$ cat config.mk
export PLATFORM = asap7
export DESIGN_NAME = udp_tx_arbiter
export DESIGN_NICKNAME = d
export VERILOG_FILES = /design/src/rtl/udp_tx_arbiter.sv
export SDC_FILE = /design/constraint.sdc
export NUM_CORES = 1
export LEC_CHECK = 0
export BUFFER_PORTS_ARGS = -buffer_cell BUFx2_ASAP7_75t_R
export CAP_MARGIN = 15
export CORE_ASPECT_RATIO = 1.1
export CORE_UTILIZATION = 54
export CORNER = BC
export DETAILED_ROUTE_END_ITERATION = 10
export PLACE_DENSITY = 0.89
export RECOVER_POWER = 50
export SYNTH_ARGS = -nofsm -noshare
export SYNTH_HDL_FRONTEND = slang
export SYNTH_SLANG_ARGS = --single-unit
$ cat constraint.sdc
# times in ps, capacitances in fF
create_clock -name i_sys_clk -period 383 [get_ports i_sys_clk]
set_input_delay 76.6 -clock i_sys_clk [delete_from_list [all_inputs] [get_ports i_sys_clk]]
set_output_delay 76.6 -clock i_sys_clk [all_outputs]
set_load 5 [all_outputs]
$ cat src/rtl/udp_tx_arbiter.sv
// Round-robin arbiter sharing the byte-wide IP TX path between NUM_REQ requesters.
// Prepends an 8-byte UDP header (checksum 0) and streams the payload under ready/valid.
module udp_tx_arbiter #(
  parameter int unsigned NUM_REQ       = 4,
  parameter logic [15:0] SRC_PORT_BASE = 16'd50000,
  parameter int unsigned MAX_PAYLOAD   = 1472,
  parameter int unsigned IFG_CYCLES    = 2
) (
  input  logic                   i_sys_clk,
  input  logic                   i_rstn,
  input  logic [NUM_REQ-1:0]     i_req,
  input  logic [16*NUM_REQ-1:0]  i_req_len,
  input  logic [16*NUM_REQ-1:0]  i_dst_port,
  input  logic [8*NUM_REQ-1:0]   i_req_data,
  output logic [NUM_REQ-1:0]     o_grant,
  output logic [NUM_REQ-1:0]     o_pull,
  output logic [NUM_REQ-1:0]     o_done,
  output logic [NUM_REQ-1:0]     o_reject,
  output logic                   o_ip_vld,
  output logic [7:0]             o_ip_data,
  output logic                   o_ip_last,
  output logic [15:0]            o_ip_len,
  input  logic                   i_ip_ready,
  input  logic                   i_ip_abort
);

  localparam int unsigned PtrW    = (NUM_REQ > 1) ? $clog2(NUM_REQ) : 1;
  localparam int unsigned GapW    = (IFG_CYCLES > 1) ? $clog2(IFG_CYCLES) : 1;
  localparam int unsigned GapInit = (IFG_CYCLES > 0) ? IFG_CYCLES - 1 : 0;
  localparam logic [15:0] MaxLen  = 16'(MAX_PAYLOAD);

  typedef enum logic [1:0] {StIdle, StHeader, StPayload, StGap} state_e;

  state_e          state_q;
  logic [PtrW-1:0] rr_q;
  logic [PtrW-1:0] sel_q;
  logic [15:0]     dst_q;
  logic [15:0]     cnt_q;  // index of the next datagram byte to load
  logic [GapW-1:0] gap_q;

  logic [15:0] req_len  [NUM_REQ];
  logic [15:0] req_dst  [NUM_REQ];
  logic [7:0]  req_data [NUM_REQ];

  for (genvar g = 0; g < NUM_REQ; g++) begin : g_unpack
    assign req_len[g]  = i_req_len[16*g +: 16];
    assign req_dst[g]  = i_dst_port[16*g +: 16];
    assign req_data[g] = i_req_data[8*g +: 8];
  end

  function automatic logic [NUM_REQ-1:0] onehot(input logic [PtrW-1:0] idx);
    onehot = '0;
    onehot[idx] = 1'b1;
  endfunction

  // Scan from rr_q+1 upward, wrapping, first pending requester wins.
  logic            win_vld;
  logic [PtrW-1:0] win_idx;
  always_comb begin
    int unsigned idx;
    win_vld = 1'b0;
    win_idx = '0;
    idx     = 0;
    for (int unsigned i = 1; i <= NUM_REQ; i++) begin
      idx = 32'(rr_q) + i;
      if (idx >= NUM_REQ) idx = idx - NUM_REQ;
      if (!win_vld && i_req[PtrW'(idx)]) begin
        win_vld = 1'b1;
        win_idx = PtrW'(idx);
      end
    end
  end

  logic [15:0] win_len;
  logic [15:0] src_win;
  logic [15:0] src_sel;
  logic [7:0]  hdr_byte;
  logic [7:0]  next_byte;
  logic        busy;
  logic        load_en;

  always_comb begin
    win_len  = req_len[win_idx];
    src_win  = SRC_PORT_BASE + 16'(win_idx);
    src_sel  = SRC_PORT_BASE + 16'(sel_q);
    hdr_byte = 8'h00;
    case (cnt_q[2:0])
      3'd0:    hdr_byte = src_sel[15:8];
      3'd1:    hdr_byte = src_sel[7:0];
      3'd2:    hdr_byte = dst_q[15:8];
      3'd3:    hdr_byte = dst_q[7:0];
      3'd4:    hdr_byte = o_ip_len[15:8];
      3'd5:    hdr_byte = o_ip_len[7:0];
      default: hdr_byte = 8'h00;
    endcase
    next_byte = (state_q == StPayload) ? req_data[sel_q] : hdr_byte;
    busy      = (state_q == StHeader) || (state_q == StPayload);
    // A pending last byte is never replaced; completion handles it instead.
    load_en   = busy && (!o_ip_vld || i_ip_ready) && !o_ip_last && !i_ip_abort;
  end

  assign o_pull = (load_en && (state_q == StPayload)) ? onehot(sel_q) : '0;

  always_ff @(posedge i_sys_clk or negedge i_rstn) begin
    if (!i_rstn) begin
      state_q   <= StIdle;
      rr_q      <= PtrW'(NUM_REQ - 1);
      sel_q     <= '0;
      dst_q     <= '0;
      cnt_q     <= '0;
      gap_q     <= '0;
      o_grant   <= '0;
      o_done    <= '0;
      o_reject  <= '0;
      o_ip_vld  <= 1'b0;
      o_ip_data <= '0;
      o_ip_last <= 1'b0;
      o_ip_len  <= '0;
    end else begin
      o_done   <= '0;
      o_reject <= '0;
      case (state_q)
        StIdle: begin
          if (win_vld) begin
            rr_q <= win_idx;
            if (win_len > MaxLen) begin
              o_reject <= onehot(win_idx);
            end else begin
              sel_q     <= win_idx;
              dst_q     <= req_dst[win_idx];
              cnt_q     <= 16'd1;
              o_grant   <= onehot(win_idx);
              o_ip_vld  <= 1'b1;
              o_ip_data <= src_win[15:8];
              o_ip_last <= 1'b0;
              o_ip_len  <= win_len + 16'd8;
              state_q   <= StHeader;
            end
          end
        end
        StHeader, StPayload: begin
          if (i_ip_abort || (o_ip_vld && i_ip_ready && o_ip_last)) begin
            o_grant   <= '0;
            o_ip_vld  <= 1'b0;
            o_ip_data <= '0;
            o_ip_last <= 1'b0;
            o_ip_len  <= '0;
            if (i_ip_abort) begin
              state_q <= StIdle;
            end else begin
              o_done  <= onehot(sel_q);
              gap_q   <= GapW'(GapInit);
              state_q <= (IFG_CYCLES == 0) ? StIdle : StGap;
            end
          end else if (load_en) begin
            o_ip_vld  <= 1'b1;
            o_ip_data <= next_byte;
            o_ip_last <= (cnt_q == o_ip_len - 16'd1);
            cnt_q     <= cnt_q + 16'd1;
            if (cnt_q == 16'd7 && o_ip_len != 16'd8) state_q <= StPayload;
          end
        end
        StGap: begin
          if (gap_q == '0) state_q <= StIdle;
          else             gap_q   <= gap_q - 1'b1;
        end
        default: state_q <= StIdle;
      endcase
    end
  end

endmodule

==> flow_summary.yaml, run 1 <==
clock_network:
  tritoncts: "done"
  postCtsHoldBufs: 0
  clock_path_buffers: 2
  ctsResizeCount: 0
  root_buffer: "BUFx4"
  path_clk_slew_ps: 17
  cts_setup_buffers: 0
  cts-buffers-inserted: 9
  ctsHtreeMaxLevel: 3
  clock_sinks: 77
  clk_latency_ps: 47
critical_path:
  path_cells: "INVx1, AOI221x1, BUFx3, OR2x2, AO221x1, AO22x1, OR5x1, AO211x2, AND2x2, OR3x1, AOI21x1"
  critPathLaunchType: "flip-flop"
  crit_fanout: 15
  critPathTopFamily: "simple AND/OR/NAND/NOR gates"
  worstSetupPathDepth: 11
  reg2reg_depth: 11
  critPathBufInv: 2
  critPathRequiredTime_ps: 416
  cpPeakStageDelay_ps: 56
  slowest_stage: "DFFASRHQNx1"
  cp-end-kind: "flip-flop"
  crit_type: "flip-flop to flip-flop"
  critPathArrivalTime_ps: 381
placed_design:
  io_buffers: 209
  place_ws_ps: 8.603
  dpl.hpwl_um: 1815
  routabilityCongestion: 0.5914
pwr:
  leakagePower_nw: 63.26
  power.total_mw: 2.453
  power_per_cell_area_nw_per_um2: 21750
  ir_drop_v: 0.005867
worst_hold_path:
  hold_path.class: "flip-flop to flip-flop"
  worstHoldPathCells: 1
synthesis:
  synth_top_area_share_pct: 31.72
  syn_area_um2: 92.03
  avgSynthCellArea_um2: 0.1268
  synth_warnings: 1
  yosys-top-cells-area: "DFFASRHQNx1 (32%), AND2x2 (9.4%), AO21x1 (6.8%), OA21x2 (4.2%), OR3x1 (4.2%)"
  async_flop_share_pct: 100.0
  synthFlopType: "DFFASRHQNx1"
  ys_seq_elements: 77
  ys_types: 39
  ys_seq_area_share_pct: 31.72
  synth_area_leader_cell: "DFFASRHQNx1"
  synth_cells: 726
sta:
  relSlewSlack_pct: 47.90
  worstMarginPinSlew_ps: 166.7
  setup_viol: 0
  clock.fmax_mhz: 2871
  rsz0062_at_grt: "false"
  post-route-period-util_pct: 90.95
  tns_ps: 0
  setup_slack_ps: 34.68
  drv_slew: 0
  hold_viol_final: 0
  clock_skew_ps: 3.105
  finalWorstPathRequiredPeriod_ps: 348.3
die:
  start_util_pct: 54.89
  die_h_um: 15.69
  coreArea_um2: 167.7
  ios: 210
  die_area_um2: 226.7
  die-width_um: 14.45
  fp-row-count: 50
layout:
  layout_common_cells: "BUFx2 (212), AND2x2 (99), DFFASRHQNx1 (77), TIEHIx1 (77), AO21x1 (72)"
  drive_gt1_share_pct: 46.94
  layout.nets: 1162
  fin_util_pct: 67.26
  diodes: 0
  syn_to_final_growth_pct: 22.54
  final_common_cell: "BUFx2"
routing:
  drtIter0Drc: 218
  wl_per_cell_um: 2.040
  num_vias: 7813
  drtAntennaViolNets: 0
  firstDrtPassIters: 4
  via_per_inst: 7.122
  drc: 0
  drt-total-wl_um: 2238
global_routing:
  grt_max_degree: 47
  grt_overflow_total: 0
  grt_pass1_vias: 7325
  grt_pass1_wl_um: 3551
  grtUsageTotal_pct: 11.99
flow_run:
  maxCapViolCount: 0
outcome:
  outcome: "finished, final reports clean"
## layout make-up
type / count / area, µm²
inverter: 67 / 2.931
multi-input combinational: 532 / 55.67
tie: 77 / 3.368
clock buffer: 11 / 1.166
tap: 100 / 2.916
clock inverter: 3 / 0.2624
fill: 860 / 54.89
timing repair buffer: 230 / 17.28
sequential: 77 / 29.19
## cell families (layout without fill, tap and decap cells)
kind of cell	Yosys count	in the layout	share of synthesized area (%)
AOI/OAI and AO/OA	232	232	28.87
xor gates and xnor gates	31	31	5.402
buffers and inverters	116	311	7.747
DFF	77	77	31.72
other	1	77	0.04753
and+or+nand+nor	269	269	26.22
## flip-flops by register name, indices dropped and copies added (netlist names)
register / flops
cnt_q: 16
sel_q: 2
gap_q: 1
o_ip_vld: 1
o_ip_data: 8
state_q: 2
rr_q: 2
o_done: 4
o_grant: 4
o_ip_last: 1
dst_q: 16
o_ip_len: 16
o_reject: 4
## report_power, final
part | total (mW) | leakage (nW) | switching, mW | internal, mW
combinational | 1.69 | 53.6 | 0.819 | 0.874
sequential | 0.579 | 8.54 | 0.149 | 0.430
clock | 0.180 | 1.08 | 0.104 | 0.0762
## worst register-to-register path, stage delays in order, from the launching register on
cell and delay (ps):
DFFASRHQNx1 56, INVx1 17, AOI221x1 21, BUFx3 25
OR2x2 22, AO221x1 24, AO22x1 20, OR5x1 38
AO211x2 34, AND2x2 40, OR3x1 28, AOI21x1 9
## cell usage after synthesis (13+ instances only)
master and number:
BUFx2 38, NOR2x1 17, OAI21x1 14, DFFASRHQNx1 77
AO21x1 72, AND3x1 38, OA21x2 38, OR3x1 44
NAND2x1 38, INVx1 67, XOR2x2 16, AO221x1 13
XNOR2x2 15, AND2x2 99, AOI21x1 17, OA211x2 32
## routing by layer
layer  GRT usage [%]  vias to the layer above  wire (µm)
M5             2.960                        0         73
M4             4.957                       86        359
M3             24.01                      663       1064
M7                 0                        -          0
M6                 0                        0          0
M2             26.72                     4062        740
M1                 -                     3002          -
## metrics by stage
step                      area (µm²)  std cells  hold slack, ps
after global routing           112.8       1097           40.00
final                          112.8       1097           38.94
after global placement         111.4       1083           38.25
after detailed placement       111.4       1083           38.57
after CTS                      112.9       1097           38.66
after floorplan                95.35        802           37.09
## path summary, 6_finish.rpt
check                                               from                  endpoint  slack (ps)
worst min-delay path            o_ip_data[6]$_DFFE_PN0P_  o_ip_data[6]$_DFFE_PN0P_          39
min in group asynchronous                         i_rstn    state_q[0]$_DFFE_PN0P_          55
worst max register to register       rr_q[1]$_DFFE_PN1P_      cnt_q[6]$_DFFE_PN0P_          35
worst max-delay path                 rr_q[1]$_DFFE_PN1P_      cnt_q[6]$_DFFE_PN0P_          35
max in group asynchronous                         i_rstn      dst_q[3]$_DFFE_PN0P_         233
worst min register to register  o_ip_data[6]$_DFFE_PN0P_  o_ip_data[6]$_DFFE_PN0P_          39
Power figures use the tool's default switching activity.
==> run 2, diff against run 1 <==
ABC_AREA = 1   (was default)
CORE_UTILIZATION = 55   (was 54)
PLACE_DENSITY = 0.88   (was 0.89)
==> flow_summary.yaml, run 2 <==
sta:
  relSlewSlack_pct: 50.58
  setup_viol: 0
  tns_ps: 0
  rsz0062_at_grt: "true"
  worstMarginPinSlew_ps: 158.1
  clock_skew_ps: 3.916
  hold-worst-slack_ps: 38.63
  finalWorstPathRequiredPeriod_ps: 380.4
  clock.fmax_mhz: 2629
  post-route-period-util_pct: 99.32
  hold_viol_final: 0
  setup_slack_ps: 2.589
  drv_slew: 0
synthesis:
  synth-xor-area-share_pct: 4.117
  ys_seq_elements: 77
  synth_comb_area_leader: "simple AND/OR/NAND/NOR gates"
  ys_seq_area_share_pct: 26.76
  yosys-top-cells-area: "DFFASRHQNx1 (27%), NAND2x1 (11%), NOR2x1 (9.4%), OAI21x1 (8.3%), AOI21x1 (6.7%)"
  synth.most_common_cell: "INVx1"
  synth_compound_area_share_pct: 27.41
  synth_warnings: 1
  ys_types: 37
  synth_area_leader_cell: "DFFASRHQNx1"
  synth_fa_ha_area_share_pct: 0
  yosys.area_share.simple_pct: 32.29
  async_flop_share_pct: 100.0
  synthFlopType: "DFFASRHQNx1"
  synth_cells: 930
  avgSynthCellArea_um2: 0.1173
  synth_top_area_share_pct: 26.76
  synthTopCellsByCount: "INVx1 (151), NAND2x1 (137), NOR2x1 (117)"
  syn_area_um2: 109.1
layout:
  top_regs: "cnt_q x16, dst_q x16, o_ip_len x16"
  regArea_um2: 29.19
  diodes: 0
  stdcell_count: 1383
  drive_gt1_share_pct: 32.31
  layout_common_cells: "BUFx2 (210), INVx1 (147), NAND2x1 (134), NOR2x1 (116), OAI21x1 (78)"
  multi_input_area_um2: 69.91
  fillers: 1011
  final_common_cell: "BUFx2"
  layout.nets: 1438
  syn_to_final_growth_pct: 27.31
pwr:
  leakagePower_nw: 76.48
  ir_drop_v: 0.01193
  power_per_cell_area_nw_per_um2: 29400
  power.total_mw: 4.083
flow_run:
  maxCapViolCount: 0
die:
  start_util_pct: 55.87
  fp-row-count: 54
  die_h_um: 16.77
  ios: 210
  die-width_um: 15.43
  coreArea_um2: 195.3
  die_area_um2: 258.7
critical_path:
  critPathLaunchType: "flip-flop"
  crit_type: "flip-flop to flip-flop"
  cp-end-kind: "flip-flop"
  crit_fanout: 16
  critPathArrivalTime_ps: 417
  critPathRequiredTime_ps: 420
  reg2reg_depth: 23
  reg2reg_slack_ps: 3
clock_network:
  clk_latency_ps: 50
  path_clk_slew_ps: 21
  root_buffer: "BUFx4"
  clock_path_buffers: 2
  postCtsHoldBufs: 0
  tritoncts: "done"
  ctsHtreeMaxLevel: 3
  clock_sinks: 77
  cts-buffers-inserted: 9
global_routing:
  grt_max_degree: 44
  grtUsageTotal_pct: 12.33
  grt_overflow_total: 0
  grt_pass1_vias: 8926
  grt_pass1_wl_um: 4204
routing:
  drtIter0Drc: 248
  m2Wirelength_um: 823
  drt-total-wl_um: 2677
  wl_m4_um: 370
  via_per_inst: 6.779
  drc: 0
  wl_m3_um: 1365
  wl_per_cell_um: 1.936
  drtAntennaViolNets: 0
  highest_layer: "M5"
  firstDrtPassIters: 4
  num_vias: 9375
placed_design:
  dpl.hpwl_um: 2212
  io_buffers: 209
  routabilityCongestion: 0.6090
  place_ws_ps: -9.328
  placedCellCount: 1351
worst_hold_path:
  hold_path.class: "primary input to asynchronous set/reset pin"
outcome:
  outcome: "finished, final reports clean"
-- run 2: worst paths after layout --
path | startpoint | endpoint
worst max-delay path | rr_q[0]$_DFFE_PN1P_ | cnt_q[13]$_DFFE_PN0P_
worst min-delay path | i_rstn | o_ip_data[1]$_DFFE_PN0P_
worst max register to register | rr_q[0]$_DFFE_PN1P_ | cnt_q[13]$_DFFE_PN0P_
worst min register to register | o_grant[3]$_DFFE_PN0P_ | o_grant[3]$_DFFE_PN0P_
max in group asynchronous | i_rstn | cnt_q[7]$_DFFE_PN0P_
min in group i_sys_clk | o_grant[3]$_DFFE_PN0P_ | o_grant[3]$_DFFE_PN0P_
-- run 2: logic make-up after synthesis --
kind of cell,Yosys count
AO/OA/AOI/OAI,259
other,1
flip-flops,77
AND/OR/NAND/NOR,374
buffers and inverters,191
XOR/XNOR,28
-- run 2: cell type report --
| cell class | instances | share of cell area [%] |
|---|---|---|
| Multi-Input combinational cell | 661 | 50.34 |
| Clock buffer | 9 | 0.6614 |
| Timing Repair Buffer | 290 | 17.36 |
| Clock inverter | 7 | 0.7874 |
| Sequential cell | 77 | 21.02 |
| Inverter | 154 | 5.134 |
| Tie cell | 77 | 2.425 |
| Tap cell | 108 | 2.268 |
-- run 2: worst max-delay path: stages, from the launching register on --
cell         delay, ps
DFFASRHQNx1         45
BUFx10              23
INVx8               11
NAND2x1              8
NAND2x1             13
NAND2x1              9
NAND2x1             18
NOR2x2              14
NAND2x1              9
INVx1               10
NOR2x2              17
BUFx12f             18
BUFx6f              19
OAI21x1              9
NAND2x1             11
NOR2x1              11
NAND2x1             10
NOR2x1              10
OAI21x1              9
BUFx3               18
AO21x1              16
BUFx6f              17
NAND2x1             10
NAND2x1             10
-- run 2: metal layers --
layer,up-vias,track usage [%]
M6,0,0
M4,117,3.839
M5,0,4.029
M2,4879,26.40
M1,3652,-
M7,-,0
M3,727,25.84
-- run 2: per-stage QoR --
step / utilization (%) / area (µm²)
2_1_floorplan: - / 113.0
3_3_place_gp: 69.04 / 134.8
3_5_place_dp: 69.04 / 134.8
4_1_cts: 70.10 / 136.9
5_1_grt: 71.12 / 138.9
6_report: 71.12 / 138.9
-- run 2: what timing repair did --
action | CTS | global route
cloned | 0 | 1
pin swaps | 1 | 7
setup endpoints to repair | 1 | 66
setup buffers | 0 | 15
resized for setup | 1 | 16
-- run 2: power by group --
part	internal (mW)	leakage, nW	switching (mW)
Combinational	1.47	67.0	1.97
Sequential	0.365	8.21	0.0828
Clock	0.0702	1.22	0.127
